The PDK used here is IHP SG13G2 with a modified .lib file: the timing, capacitance and power values were changed, while the .lef, .gds and wire RC files are unchanged. All results below are for the modified .lib, and differ from what the original PDK gives.

File: src/rtl/branch_history_table.sv
// IF-stage branch predictor: 2^INDEX_W untagged 2-bit saturating counters, cleared by a sweep after reset.
// Optional statistics outputs are enabled with the BHT_STATS_EN macro.
module branch_history_table #(
    parameter int         INDEX_W    = 6,
    parameter logic [1:0] INIT_STATE = 2'b01
) (
    input  logic        clock,
    input  logic        reset,
    input  logic [31:0] if_pc,
    input  logic [31:0] if_instruction,
    input  logic        if_advance,
    input  logic        if_flush,
    output logic        pred_taken,
    output logic        id_pred_taken,
    input  logic        upd_valid,
    input  logic [31:0] upd_pc,
    input  logic        upd_taken,
    output logic        id_mispredict,
`ifdef BHT_STATS_EN
    output logic        busy,
    output logic [31:0] stat_branches,
    output logic [31:0] stat_mispredicts
`else
    output logic        busy
`endif
);

    // state    | meaning
    // ST_CLEAR | sweeping INIT_STATE into every counter, one entry per cycle
    // ST_RUN   | predicting and training
    typedef enum logic {ST_CLEAR, ST_RUN} state_t;

    localparam int ENTRIES = 1 << INDEX_W;

    state_t             state;
    state_t             state_next;
    logic [INDEX_W-1:0] clr_idx;
    logic [1:0]         ctr [ENTRIES];
    logic [INDEX_W-1:0] if_idx;
    logic [INDEX_W-1:0] upd_idx;
    logic [1:0]         if_ctr;
    logic [1:0]         upd_ctr;
    logic [1:0]         upd_ctr_next;
    logic               is_branch;
    logic               upd_accept;
    logic               unused_bits;

    assign if_idx      = if_pc[INDEX_W+1:2];
    assign upd_idx     = upd_pc[INDEX_W+1:2];
    assign if_ctr      = ctr[if_idx];
    assign upd_ctr     = ctr[upd_idx];
    assign unused_bits = ^{if_pc[31:INDEX_W+2], if_pc[1:0], if_instruction[25:0],
                           upd_pc[31:INDEX_W+2], upd_pc[1:0]};

    always_comb begin
        case (if_instruction[31:26])
            6'b000001, 6'b000100, 6'b000101, 6'b000110, 6'b000111: is_branch = 1'b1;
            default:                                               is_branch = 1'b0;
        endcase
    end

    always_comb begin
        state_next = state;
        busy       = 1'b0;
        case (state)
            ST_CLEAR: begin
                busy = 1'b1;
                if (&clr_idx) state_next = ST_RUN;
            end
            default: state_next = ST_RUN;
        endcase
    end

    always_ff @(posedge clock) begin
        if (reset) begin
            state   <= ST_CLEAR;
            clr_idx <= '0;
        end else begin
            state <= state_next;
            if (busy) clr_idx <= clr_idx + 1'b1;
        end
    end

    assign pred_taken    = ~busy & is_branch & if_ctr[1];
    assign id_mispredict = upd_valid & (upd_taken != id_pred_taken);
    assign upd_accept    = upd_valid & ~busy;

    always_comb begin
        upd_ctr_next = upd_ctr;
        if (upd_taken) begin
            if (upd_ctr != 2'b11) upd_ctr_next = upd_ctr + 2'd1;
        end else begin
            if (upd_ctr != 2'b00) upd_ctr_next = upd_ctr - 2'd1;
        end
    end

    // Table has no reset of its own; the sweep provides initialisation.
    always_ff @(posedge clock) begin
        if (!reset) begin
            if (busy)            ctr[clr_idx] <= INIT_STATE;
            else if (upd_accept) ctr[upd_idx] <= upd_ctr_next;
        end
    end

    always_ff @(posedge clock) begin
        if (reset || if_flush) id_pred_taken <= 1'b0;
        else if (if_advance)   id_pred_taken <= pred_taken;
    end

`ifdef BHT_STATS_EN
    always_ff @(posedge clock) begin
        if (reset) begin
            stat_branches    <= '0;
            stat_mispredicts <= '0;
        end else if (upd_accept) begin
            if (stat_branches != 32'hFFFF_FFFF) stat_branches <= stat_branches + 32'd1;
            if (id_mispredict && stat_mispredicts != 32'hFFFF_FFFF)
                stat_mispredicts <= stat_mispredicts + 32'd1;
        end
    end
`endif

endmodule
File: config.mk
export PLATFORM = ihp-sg13g2
export DESIGN_NAME = branch_history_table
export DESIGN_NICKNAME = d
export VERILOG_FILES = /design/src/rtl/branch_history_table.sv
export SDC_FILE = /design/constraint.sdc
export NUM_CORES = 1
export LEC_CHECK = 0
export BUFFER_PORTS_ARGS = -buffer_cell sg13g2_buf_4
export CAP_MARGIN = 20
export CORE_MARGIN = 24
export CORE_UTILIZATION = 60
export CTS_CLUSTER_SIZE = 4
export DETAILED_ROUTE_END_ITERATION = 10
export GPL_TIMING_DRIVEN = 0
export HOLD_SLACK_MARGIN = 0.03
export LIB_FILES = /design/modified/sg13g2_stdcell_typ_1p20V_25C.lib
export PLACE_DENSITY = 0.83
export SETUP_SLACK_MARGIN = 0.02
export SLEW_MARGIN = 20
export SYNTH_ARGS = -nofsm -noshare
export SYNTH_HDL_FRONTEND = slang
export SYNTH_SLANG_ARGS = --single-unit
File: constraint.sdc
create_clock -name clock -period 5.5 [get_ports clock]
set_clock_uncertainty 0.05 [all_clocks]
set_input_delay 0.55 -clock clock [delete_from_list [all_inputs] [get_ports clock]]
set_output_delay 0.55 -clock clock [all_outputs]
set_load 0.005 [all_outputs]
File: ihp-sg13g2_excerpts/config.mk
# Excerpt of ihp-sg13g2/config.mk
# The design's config.mk overrides what is set with ?=.
export DONT_USE_CELLS += \
sg13g2_lgcp_1 \
sg13g2_sighold \
sg13g2_slgcp_1 \
sg13g2_dfrbp_2
export MIN_ROUTING_LAYER    ?= Metal2
export MAX_ROUTING_LAYER    ?= Metal5
File: ihp-sg13g2_excerpts/tech.lef
# Excerpt of ihp-sg13g2/lef/sg13g2_tech.lef
LAYER Metal2
  TYPE ROUTING ;
  DIRECTION VERTICAL ;
  PITCH 0.48 ;
  WIDTH 0.20 ;
END Metal2
LAYER Metal3
  TYPE ROUTING ;
  DIRECTION HORIZONTAL ;
  PITCH 0.42 ;
  WIDTH 0.20 ;
END Metal3
LAYER Metal4
  TYPE ROUTING ;
  DIRECTION VERTICAL ;
  PITCH 0.48 ;
  WIDTH 0.20 ;
END Metal4
LAYER Metal5
  TYPE ROUTING ;
  DIRECTION HORIZONTAL ;
  PITCH 0.42 ;
  WIDTH 0.20 ;
END Metal5
# Excerpt of ihp-sg13g2/lef/sg13g2_stdcell.lef
SITE CoreSite
  CLASS CORE ;
  SIZE 0.48 BY 3.78 ;
END CoreSite
File: ihp-sg13g2_excerpts/setRC.tcl
# Excerpt of ihp-sg13g2/setRC.tcl
# kohm/um and pF/um, for estimates until the routed wires are extracted.
set_layer_rc -layer Metal2 -resistance 2.53519E-03 -capacitance 1.69121E-04
set_layer_rc -layer Metal3 -resistance 1.54329E-03 -capacitance 1.82832E-04
set_layer_rc -layer Metal4 -resistance 6.31424E-04 -capacitance 1.66454E-04
set_layer_rc -layer Metal5 -resistance 6.84051E-04 -capacitance 8.57431E-05
set_wire_rc -signal -resistance 2.07259E-03 -capacitance 1.73072E-04
set_wire_rc -clock -resistance 2.48603E-03 -capacitance 1.44812E-04
File: ihp-sg13g2_excerpts/modified/cells.lib
/* Modified .lib (not the original IHP SG13G2 values) */
/* An excerpt, not the whole library; the values are the modified ones that the flow read. Cells:
   for some kinds of gate, the type with the most total area after synthesis. It also covers part of
   the worst setup path after synthesis. Delay tables are given for some arcs of that path, cut to
   the rows and columns near its slews and loads. Of an arc's conditions, only those that set its
   delay on the path are kept. Further tables are examples, with their first few index points only.
   Other cells, attributes and tables are omitted. */
/* /design/modified/sg13g2_stdcell_typ_1p20V_25C.lib (modified) */
library (sg13g2_stdcell_typ_1p20V_25C) {
  delay_model : table_lookup;
  capacitive_load_unit (1,pf);
  leakage_power_unit : "1pW";
  time_unit : "1ns";
  voltage_unit : "1V";
  input_threshold_pct_fall : 50;
  input_threshold_pct_rise : 50;
  nom_voltage : 1.2;
  output_threshold_pct_fall : 50;
  output_threshold_pct_rise : 50;
  slew_lower_threshold_pct_fall : 20;
  slew_lower_threshold_pct_rise : 20;
  slew_upper_threshold_pct_fall : 80;
  slew_upper_threshold_pct_rise : 80;
  power_lut_template (POWER_7x7ds1) {
    variable_1 : input_transition_time;
    variable_2 : total_output_net_capacitance;
  }
  lu_table_template (TIMING_DELAY_7x7ds1) {
    variable_1 : input_net_transition;
    variable_2 : total_output_net_capacitance;
  }
  power_lut_template (passive_POWER_7x1ds1) {
    variable_1 : input_transition_time;
  }
  cell (sg13g2_a221oi_1) {
    area : 14.5152;
    cell_leakage_power : 269.934;
    pin (Y) {
      direction : "output";
      function : "!((A1*A2)+(B1*B2)+C1)";
      timing () {
        related_pin : "A1";
        timing_sense : negative_unate;
        timing_type : combinational;
        cell_rise (TIMING_DELAY_7x7ds1) {
          index_1 ("0.0186, 0.0966");
          index_2 ("0.001, 0.0234, 0.039");
          values ( \
            "0.108926, 0.313497, 0.453819", \
            "0.13784, 0.344556, 0.485227" \
          );
        }
      }
    }
    pin (A1) {
      direction : "input";
      capacitance : 0.00290722;
      rise_capacitance : 0.00288242;
      fall_capacitance : 0.00293201;
    }
    pin (A2) {
      direction : "input";
      capacitance : 0.00294242;
      rise_capacitance : 0.00298974;
      fall_capacitance : 0.00289511;
    }
    pin (B1) {
      direction : "input";
      capacitance : 0.00286604;
      rise_capacitance : 0.00285789;
      fall_capacitance : 0.00287419;
    }
    pin (B2) {
      direction : "input";
      capacitance : 0.00296018;
      rise_capacitance : 0.00302354;
      fall_capacitance : 0.00289682;
    }
    pin (C1) {
      direction : "input";
      capacitance : 0.00279878;
      rise_capacitance : 0.0028747;
      fall_capacitance : 0.00272286;
    }
  }
  cell (sg13g2_and3_1) {
    area : 12.7008;
    cell_leakage_power : 349.056;
    pin (X) {
      direction : "output";
      function : "(A*B*C)";
      timing () {
        related_pin : "C";
        timing_sense : positive_unate;
        timing_type : combinational;
        cell_fall (TIMING_DELAY_7x7ds1) {
          index_1 ("0.0186, 0.0966");
          index_2 ("0.001, 0.0234");
          values ( \
            "0.078111, 0.144423", \
            "0.121586, 0.18871" \
          );
        }
      }
    }
    pin (A) {
      direction : "input";
      capacitance : 0.00248501;
      rise_capacitance : 0.00247803;
      fall_capacitance : 0.00249197;
    }
    pin (B) {
      direction : "input";
      capacitance : 0.00246412;
      rise_capacitance : 0.0025054;
      fall_capacitance : 0.00242284;
    }
    pin (C) {
      direction : "input";
      capacitance : 0.00247203;
      rise_capacitance : 0.00252508;
      fall_capacitance : 0.00241898;
    }
  }
  cell (sg13g2_buf_1) {
    area : 7.2576;
    pin (X) {
      direction : "output";
      function : "A";
      timing () {
        related_pin : "A";
        timing_sense : positive_unate;
        timing_type : combinational;
        cell_rise (TIMING_DELAY_7x7ds1) {
          index_1 ("0.0186, 0.0966");
          index_2 ("0.039, 0.0648");
          values ( \
            "0.162069, 0.235435", \
            "0.196733, 0.269984" \
          );
        }
      }
    }
    pin (A) {
      direction : "input";
      capacitance : 0.00226339;
      rise_capacitance : 0.00229273;
      fall_capacitance : 0.00223405;
    }
  }
  cell (sg13g2_buf_16) {
    area : 45.36;
    cell_leakage_power : 1842.57;
    pin (X) {
      direction : "output";
      function : "A";
    }
    pin (A) {
      direction : "input";
      capacitance : 0.0170499;
      rise_capacitance : 0.0173358;
      fall_capacitance : 0.016764;
    }
  }
  cell (sg13g2_dfrbpq_1) {
    area : 48.9888;
    cell_leakage_power : 1169.08;
    pin (Q) {
      direction : "output";
      function : "IQ";
      timing () {
        related_pin : "CLK";
        timing_sense : non_unate;
        timing_type : rising_edge;
        cell_rise (TIMING_DELAY_7x7ds1) {
          index_1 ("0.0186, 0.0966");
          index_2 ("0.001, 0.0234");
          values ( \
            "0.167254, 0.237065", \
            "0.207455, 0.277881" \
          );
        }
      }
    }
    pin (CLK) {
      direction : "input";
      capacitance : 0.0026312;
      rise_capacitance : 0.00282088;
      fall_capacitance : 0.00240989;
      internal_power () {
        rise_power (passive_POWER_7x1ds1) {
          index_1 ("0.0186, 0.0966");
          values ( \
            "0.0204366, 0.0197219" \
          );
        }
      }
    }
    pin (D) {
      direction : "input";
      capacitance : 0.00134864;
      rise_capacitance : 0.00133905;
      fall_capacitance : 0.00135823;
    }
    pin (RESET_B) {
      direction : "input";
      capacitance : 0.00483233;
      rise_capacitance : 0.00484176;
      fall_capacitance : 0.00482446;
    }
    ff (IQ,IQN) {
      clear : "RESET_B'";
      clocked_on : "CLK";
      next_state : "D";
    }
  }
  cell (sg13g2_inv_1) {
    area : 5.4432;
    cell_leakage_power : 99.5451;
    pin (Y) {
      direction : "output";
      function : "!(A)";
      timing () {
        related_pin : "A";
        timing_sense : negative_unate;
        timing_type : combinational;
        cell_rise (TIMING_DELAY_7x7ds1) {
          index_1 ("0.0186, 0.0966");
          index_2 ("0.001, 0.0234, 0.039");
          values ( \
            "0.0361939, 0.149419, 0.225521", \
            "0.0701068, 0.224187, 0.303322" \
          );
        }
      }
    }
    pin (A) {
      direction : "input";
      capacitance : 0.00249468;
      rise_capacitance : 0.0025397;
      fall_capacitance : 0.00244967;
    }
  }
  cell (sg13g2_mux4_1) {
    area : 38.1024;
    cell_leakage_power : 860.204;
    pin (X) {
      direction : "output";
      function : "(A0*(!S0*!S1))+(A1*(S0*!S1))+(A2*(!S0*S1))+(A3*(S0*S1))";
      timing () {
        related_pin : "A1";
        timing_sense : positive_unate;
        timing_type : combinational;
        cell_fall (TIMING_DELAY_7x7ds1) {
          index_1 ("0.0186, 0.0966");
          index_2 ("0.001, 0.0234, 0.039");
          values ( \
            "0.189287, 0.282347, 0.328184", \
            "0.225033, 0.318171, 0.364505" \
          );
        }
      }
      timing () {
        related_pin : "S0";
        timing_sense : negative_unate;
        timing_type : combinational;
        when : "(A2 * !A3 * S1)";
        cell_fall (TIMING_DELAY_7x7ds1) {
          index_1 ("0.0966, 0.174, 0.3294, 0.6408");
          index_2 ("0.001, 0.0234, 0.039");
          values ( \
            "0.274281, 0.36882, 0.416011", \
            "0.303831, 0.398268, 0.444946", \
            "0.347312, 0.441525, 0.488014", \
            "0.412272, 0.506798, 0.553133" \
          );
        }
      }
      internal_power () {
        related_pin : "S1";
        rise_power (POWER_7x7ds1) {
          index_1 ("0.0186, 0.0966");
          index_2 ("0.001, 0.0234");
          values ( \
            "0.00818012, 0.00850924", \
            "0.00850286, 0.0089015" \
          );
        }
      }
    }
    pin (A0) {
      direction : "input";
      capacitance : 0.00233722;
      rise_capacitance : 0.00237374;
      fall_capacitance : 0.00230069;
    }
    pin (A1) {
      direction : "input";
      capacitance : 0.00231818;
      rise_capacitance : 0.00235246;
      fall_capacitance : 0.00228391;
    }
    pin (A2) {
      direction : "input";
      capacitance : 0.00233608;
      rise_capacitance : 0.00237115;
      fall_capacitance : 0.00230101;
    }
    pin (A3) {
      direction : "input";
      capacitance : 0.00238796;
      rise_capacitance : 0.00242205;
      fall_capacitance : 0.00235386;
    }
    pin (S0) {
      direction : "input";
      capacitance : 0.00692898;
      rise_capacitance : 0.00825775;
      fall_capacitance : 0.0056002;
    }
    pin (S1) {
      direction : "input";
      capacitance : 0.00421516;
      rise_capacitance : 0.00426157;
      fall_capacitance : 0.00416875;
    }
  }
  cell (sg13g2_nand2_2) {
    area : 10.8864;
    cell_leakage_power : 178.26;
    pin (Y) {
      direction : "output";
      function : "!(A*B)";
      timing () {
        related_pin : "A";
        timing_sense : negative_unate;
        timing_type : combinational;
        cell_rise (TIMING_DELAY_7x7ds1) {
          index_1 ("0.0186, 0.0966, 0.174");
          index_2 ("0.001, 0.0468, 0.078");
          values ( \
            "0.0394585, 0.167318, 0.251027", \
            "0.0752158, 0.249649, 0.336264", \
            "0.0924929, 0.314519, 0.411385" \
          );
        }
      }
    }
    pin (A) {
      direction : "input";
      capacitance : 0.00503246;
      rise_capacitance : 0.0051158;
      fall_capacitance : 0.00494913;
    }
    pin (B) {
      direction : "input";
      capacitance : 0.00514182;
      rise_capacitance : 0.00535708;
      fall_capacitance : 0.00492655;
    }
  }
  cell (sg13g2_nor2_1) {
    area : 7.2576;
    cell_leakage_power : 93.7036;
    pin (Y) {
      direction : "output";
      function : "!(A+B)";
      timing () {
        related_pin : "A";
        timing_sense : negative_unate;
        timing_type : combinational;
        cell_rise (TIMING_DELAY_7x7ds1) {
          index_1 ("0.0186, 0.0966, 0.174");
          index_2 ("0.001, 0.0234, 0.039");
          values ( \
            "0.0436258, 0.179834, 0.273204", \
            "0.068235, 0.212202, 0.305886", \
            "0.0816067, 0.240444, 0.335323" \
          );
        }
      }
      internal_power () {
        related_pin : "B";
        rise_power (POWER_7x7ds1) {
          index_1 ("0.0186, 0.0966, 0.174");
          index_2 ("0.001, 0.0234");
          values ( \
            "0.00326349, 0.00387389", \
            "0.00314161, 0.00350383", \
            "0.00336674, 0.00347151" \
          );
        }
      }
    }
    pin (A) {
      direction : "input";
      capacitance : 0.00288865;
      rise_capacitance : 0.00286157;
      fall_capacitance : 0.00291572;
    }
    pin (B) {
      direction : "input";
      capacitance : 0.00277311;
      rise_capacitance : 0.00284313;
      fall_capacitance : 0.00270307;
    }
  }
  cell (sg13g2_o21ai_1) {
    area : 9.072;
    cell_leakage_power : 200.091;
    pin (Y) {
      direction : "output";
      function : "!((A1+A2)*B1)";
      timing () {
        related_pin : "A1";
        timing_sense : negative_unate;
        timing_type : combinational;
        cell_rise (TIMING_DELAY_7x7ds1) {
          index_1 ("0.0186, 0.0966, 0.174");
          index_2 ("0.001, 0.0234");
          values ( \
            "0.0748625, 0.250462", \
            "0.10679, 0.286756", \
            "0.12755, 0.317817" \
          );
        }
      }
    }
    pin (A1) {
      direction : "input";
      capacitance : 0.00330412;
      rise_capacitance : 0.0033949;
      fall_capacitance : 0.00321334;
    }
    pin (A2) {
      direction : "input";
      capacitance : 0.00327379;
      rise_capacitance : 0.00345699;
      fall_capacitance : 0.00309059;
    }
    pin (B1) {
      direction : "input";
      capacitance : 0.00314544;
      rise_capacitance : 0.00323363;
      fall_capacitance : 0.00305725;
    }
  }
  cell (sg13g2_or3_1) {
    area : 12.7008;
    cell_leakage_power : 141.431;
    pin (X) {
      direction : "output";
      function : "(A+B+C)";
      timing () {
        related_pin : "A";
        timing_sense : positive_unate;
        timing_type : combinational;
        cell_rise (TIMING_DELAY_7x7ds1) {
          index_1 ("0.0186, 0.0966, 0.174");
          index_2 ("0.001, 0.0234");
          values ( \
            "0.0916701, 0.18772", \
            "0.149728, 0.246337", \
            "0.189199, 0.28736" \
          );
        }
      }
    }
    pin (A) {
      direction : "input";
      capacitance : 0.00189379;
      rise_capacitance : 0.00190151;
      fall_capacitance : 0.00188607;
    }
    pin (B) {
      direction : "input";
      capacitance : 0.00184517;
      rise_capacitance : 0.001872;
      fall_capacitance : 0.00181834;
    }
    pin (C) {
      direction : "input";
      capacitance : 0.00175425;
      rise_capacitance : 0.00182455;
      fall_capacitance : 0.00168395;
    }
  }
  cell (sg13g2_tiehi) {
    area : 7.2576;
    cell_leakage_power : 90.0025;
    pin (L_HI) {
      direction : "output";
      function : "1";
    }
  }
  cell (sg13g2_xor2_1) {
    area : 14.5152;
    cell_leakage_power : 401.053;
    pin (X) {
      direction : "output";
      function : "(A^B)";
      timing () {
        related_pin : "A";
        timing_sense : non_unate;
        timing_type : combinational;
        cell_rise (TIMING_DELAY_7x7ds1) {
          index_1 ("0.0186, 0.0966");
          index_2 ("0.001, 0.0234, 0.039");
          values ( \
            "0.0839785, 0.272654, 0.401877", \
            "0.124896, 0.319987, 0.449631" \
          );
        }
      }
    }
    pin (A) {
      direction : "input";
      capacitance : 0.00597508;
      rise_capacitance : 0.0060462;
      fall_capacitance : 0.00590396;
    }
    pin (B) {
      direction : "input";
      capacitance : 0.00534103;
      rise_capacitance : 0.00542544;
      fall_capacitance : 0.00525663;
    }
  }
}
The following results are with the modified .lib, not the original.
Word level (Yosys, flattened, before mapping) --
Memory sizes are Yosys's and may differ from the RTL's. Cells that the tools add are included.
Word-level totals: register bits 8, memory bits (writable) 128, bits of input ports 102, output and inout bits 4, word-level logic and storage cells 39, memories kept 1
Memory list:
- ctr | depth 64, bits a word 2, rd ports 2, clocked after memory_dff 0, wr ports 1, RTL line 38 | logic [1:0] ctr [ENTRIES];
Operators by class: $add $sub $neg 3, equality and inequality tests 7, multiplexer cells 16, bitwise operators 4, reductions and logical operators 5
Operators with widths (count):
- $eq A6 B3 Y1 const B | 4
- $mux W1 | 11
- $mux W2 | 4
- $add A6 B1 Y6 const B | 1
- $eq A6 B1 Y1 const B | 1
- $mux W6 | 1
- $reduce_and A6 Y1 | 1
- $reduce_or A5 Y1 | 1
- $and A1 B1 Y1 | 4
- $add A2 B1 Y2 const B | 1
- $ne A2 B2 Y1 const B | 1
- $reduce_bool A2 Y1 | 1
- $reduce_or A2 Y1 | 1
- $sub A2 B1 Y2 const B | 1
- $logic_or A1 B1 Y1 | 1
- $ne A1 B1 Y1 | 1

Logic depth before layout (Yosys ltp) --
depth in word-level cells 7, mapped depth 12, gate-level depth less buffers 7

Least setup slack after synthesis --
No wires, ideal clock.
path kind input -> output, start point input if_pc[4], end point output pred_taken, arrival 1.849 ns, data required time 4.900 ns, path slack 3.051 ns, stages 6, path buffers 2, path through buf_1 -> buf_2 -> mux4_1 -> mux4_1 -> mux4_1 -> and3_1
Between the ends: cells in the longest elaborated chain, start to end 2
Ends and longest elaborated chain:
- from (decl) | RTL line 9 | input logic [31:0] if_pc,
- $mem_v2 Z64 W2
- $and A1 B1 Y1 | RTL line 84 | assign pred_taken = ~busy & is_branch & if_ctr[1];
- to (decl) | RTL line 13 | output logic pred_taken,
Every way passes these cells.

Worst setup path in the final report --
start point input upd_pc[4], end point memory ctr[42][0]
Between the ends: cells in the longest elaborated chain, start to end 5, elaborated cells between the ends (all ways) 10, classes of those cells 2 x add/sub; 1 x eq/ne; 5 x mux; 1 x reduce/logical; 1 x memory
Ends and longest elaborated chain:
- from (decl) | RTL line 16 | input logic [31:0] upd_pc,
- $mem_v2 Z64 W2
- $sub A2 B1 Y2 (tied with other cells) | RTL line 93 | if (upd_ctr != 2'b00) upd_ctr_next = upd_ctr - 2'd1;
- $mux W2 (on tied branches) | RTL line 93, 91
- $mux W2 | RTL line 90 | if (upd_taken) begin
- $mux W2 (no line)
- to (decl) | RTL line 38
Parallel ways exist; a longest one is shown, timed or not.

Use of the excerpt's cells after synthesis --
Cells by type:
- dfrbpq_1 | count 136, total area 6662.5 sq um
- mux4_1 | count 53, total area 2019.4 sq um
- nor2_1 | count 204, total area 1480.6 sq um
- a221oi_1 | count 66, total area 958.0 sq um
- buf_16 | count 10, total area 453.6 sq um
- buf_1 | count 45, total area 326.6 sq um
- nand2_2 | count 14, total area 152.4 sq um
- xor2_1 | count 5, total area 72.6 sq um
- o21ai_1 | count 7, total area 63.5 sq um
- and3_1 | count 4, total area 50.8 sq um
- inv_1 | count 6, total area 32.7 sq um
- or3_1 | count 2, total area 25.4 sq um
- tiehi | count 1, total area 7.3 sq um
- other types (21) | count 311, total area 3574.3 sq um
- all cells | count 864, total area 15879.6 sq um

Worst setup path after synthesis, arc by arc --
No wires, ideal clock.
Launch: path kind input -> output, input arrival 0.5500 ns
Arcs:
- buf_1 | timing arc A->X, edges rise->rise, input slew 0.0000 ns, load capacitance 0.0522 pF, arc delay 0.1914 ns, arrival at the output 0.7414 ns
- buf_2 | timing arc A->X, edges rise->rise, input slew 0.2243 ns, load capacitance 0.0826 pF, arc delay 0.2581 ns, arrival at the output 0.9995 ns
- mux4_1 | timing arc S0->X, edges rise->fall, input slew 0.1809 ns, load capacitance 0.0023 pF, arc delay 0.3112 ns, arrival at the output 1.3107 ns
- mux4_1 | timing arc A1->X, edges fall->fall, input slew 0.0448 ns, load capacitance 0.0024 pF, arc delay 0.2069 ns, arrival at the output 1.5176 ns
- mux4_1 | timing arc A3->X, edges fall->fall, input slew 0.0442 ns, load capacitance 0.0024 pF, arc delay 0.2185 ns, arrival at the output 1.7362 ns
- and3_1 | timing arc C->X, edges fall->fall, input slew 0.0430 ns, load capacitance 0.0079 pF, arc delay 0.1124 ns, arrival at the output 1.8485 ns
End of the path: arrival 1.8485 ns, data required time 4.9000 ns, path slack 3.0515 ns

The following results are with the modified .lib, not the original.
==> flow_metrics.env <==
export IMPL_status="finished, violations left"
export IMPL_violations="fanout limit"
export IMPL_worstHoldPathCells=2
export IMPL_finalCriticalPeriod_ns=3.89
export IMPL_die_area_um2=44400
export IMPL_h_tree_depth=5
export IMPL_io_buffer_count=18
export IMPL_synth_avg_cell_area_um2=18.4
export IMPL_clockBufferDepth=3
export IMPL_coreArea_um2=25800
export IMPL_worst_pin_slew_ns=0.663
export IMPL_drc_errors=0
export IMPL_slew_violations=0
export IMPL_cp_slowest_stage_delay_ns=0.51
export IMPL_fmax_mhz=257
export IMPL_antenna_left=0
export IMPL_dr_pass1_iters=5
export IMPL_chipHeight_um=211
export IMPL_synthToLayoutAreaGrowth_pct=20.8
export IMPL_ios=106
export IMPL_clk_latency_ns=0.38
export IMPL_cp_required_ns=5.68
export IMPL_worst_slack_ns=1.61
export IMPL_routed_via_density=6.78
export IMPL_nets=1237
export IMPL_crit_slowest_cell="buf_1"
export IMPL_critPathTopFamily="buffers and inverters"
export IMPL_cts_sinks=136
export IMPL_maxCapViolations=0
export IMPL_wl_per_cell_um=34.4
export IMPL_drv_fanout=1
export IMPL_grt_pass1_vias=7727
export IMPL_synth_xor_area_share_pct=0.548
export IMPL_cts_setup_buffers=0
export IMPL_fin_tns_setup_ns=0
export IMPL_gp_congestion=0.527
export IMPL_leakagePower_uw=0.883
export IMPL_cts_resized_gates=0
export IMPL_clk_pin_slew_ns=0.02
export IMPL_worstSetupPathDepth=16
export IMPL_grt_usage_pct=11.8
export IMPL_critPathBufInv=9
export IMPL_rsz0062_at_grt="no"
export IMPL_yosysWarnings=1
export IMPL_synthMuxAreaShare_pct=14.0
export IMPL_start_util_pct=61.7
export IMPL_grt_max_degree=17
export IMPL_place_ws_ns=1.34
export IMPL_numCtsBuffers=49
export IMPL_hold_class="input pin to register"
export IMPL_startpoint_type="input pin"
export IMPL_cts_tree="built"
export IMPL_finalCritPeriodShare_pct=70.7
export IMPL_grt_first_pass_wirelength_um=58300
export IMPL_cp_arrival_ns=4.07
export IMPL_n_tap_cell=0
export IMPL_place_hpwl_um=29500
export IMPL_slew_headroom_pct=73.6
export IMPL_synth_distinct_cells=34
export IMPL_p_per_area_nw_per_um2=243
export IMPL_ir_drop_v=0.00297
export IMPL_route_vias_total=7738
export IMPL_cpMostUsedCell="buf_1"
export IMPL_grt_ovfl_total=0
export IMPL_postSynthCellCount=864
export IMPL_seq_area_frac_synth_pct=42.0
export IMPL_layout_drive_gt1_share_pct=16.9
export IMPL_crit_type="input pin to register"
export IMPL_antenna_found_initial=0
export IMPL_drt_total_wl_um=39300
export IMPL_num_antenna_cells=0
export IMPL_fp_row_count=42
export IMPL_synth_comb_area_leader="simple AND/OR/NAND/NOR gates"
export IMPL_r2r_cells=11
export IMPL_cp_cell_sequence="buf_8, buf_16, buf_1, buf_4, buf_1, nor2b_1, nand3_1, and2_1, nand4_1, nand4_1, a21o_1, buf_8, buf_1, buf_16, buf_1, a21oi_2"
export IMPL_cp_end_kind="register"
export IMPL_die_x_um=211
export IMPL_syn_cell_area_um2=15900
export IMPL_finalSetupViolCount=0
export IMPL_hold_viol=0
export IMPL_critPathMaxFanout=8
export IMPL_root_buffer="buf_8"
export IMPL_synth_seq_cells=136
export IMPL_holdBufCountCts=0
export IMPL_synth_compound_area_share_pct=13.0
export IMPL_synth_simple_gate_area_share_pct=21.7
export IMPL_drt_iter0_drc=740
[worst paths after layout]
path	start	endpoint	slack (ns)
hold reg to reg	ctr[31][0]	ctr[31][0]	0.27
setup reg to reg	ctr[21][1]	ctr[42][0]	2.38
setup / recovery	upd_pc[4]	ctr[42][0]	1.61
hold / removal	if_flush	id_pred_taken	0.26
[logic make-up (layout without fill, tap and decap cells)]
logic type,Yosys count,after routing
and+or+nand+nor,415,415
AOI/OAI and AO/OA,149,149
DFF,136,136
buffers and inverters,93,235
muxes,64,64
xor gates and xnor gates,6,6
other,1,136
[registers in the layout (all words and copies together), names as in the netlist]
name           cells
ctr              128
id_pred_taken      1
state              1
clr_idx            6
[final cells by class]
cell class | count | area (µm²)
multi-input combinational | 634 | 7820
sequential | 136 | 6660
fill | 1072 | 6570
clock buffer | 57 | 1580
buffer | 84 | 1330
tie | 136 | 987
timing repair buffer | 85 | 748
inverter | 9 | 65.3
[through the flow]
stage          power (µW)  instances  cell area [µm²]  utilization [%]  hold WS, ns
2_1_floorplan        2870        999            16900                -        0.246
3_3_place_gp         2930       1017            17100             66.5        0.260
3_5_place_dp         2960       1084            17600             68.4        0.266
4_1_cts              4660       1141            19200             74.5        0.243
5_1_grt              4740       1141            19200             74.5        0.234
6_report             4660       1141            19200             74.5        0.263
[placed cells by master (no fill, tap or decap), types with 15 or more instances in the layout]
| cell type | instances |
|---|---|
| nor2_1 | 204 |
| dfrbpq_1 | 136 |
| tiehi | 136 |
| buf_1 | 112 |
| nor3_1 | 73 |
| nor2b_1 | 68 |
| a221oi_1 | 66 |
| a21oi_2 | 62 |
| mux4_1 | 53 |
| buf_8 | 51 |
| buf_16 | 26 |
| buf_4 | 22 |
| nand2_1 | 16 |
| buf_2 | 15 |
[layer usage]
metal	vias up	track usage, %	routed length, µm
Metal1	3705	-	-
Metal2	3637	27.1	17500
Metal3	386	18.8	17500
Metal4	10	2.32	4080
Metal5	-	0.101	125
[where the power goes]
| group | total, µW | internal (µW) | switching [µW] |
|---|---|---|---|
| clock network | 1710 | 1340 | 369 |
| logic | 326 | 193 | 133 |
| registers | 2630 | 2600 | 23.8 |
[worst reg2reg max path: cells and delay by family (launching register included)]
kind / cells / stage delay, ns
compound gates: 2 / 0.30
buf+inv: 4 / 1.08
flops: 1 / 0.22
mux: 1 / 0.24
simple gates: 4 / 1.10
[cell usage after synthesis (all sizes together)]
master	number	area share (%)
nor2	204	9.3
dfrbpq	136	42
buf	84	8.4
nor3	73	4.2
a21oi	69	6.1
nor2b	68	3.9
a221oi	66	6.0
mux4	53	13
nand2	30	1.7
mux2	11	1.3
inv	9	0.41
nand2b	9	0.51
nand3	9	0.51
nand4	7	0.48
o21ai	7	0.40
a21o	5	0.40
xor2	5	0.46
and3	4	0.32
nand3b	4	0.32
and2	3	0.17
a22oi	2	0.14
or3	2	0.16
nor4	1	0.069
or2	1	0.057
tiehi	1	0.046
xnor2	1	0.091
No activity file was read; power rests on OpenSTA's default activity.
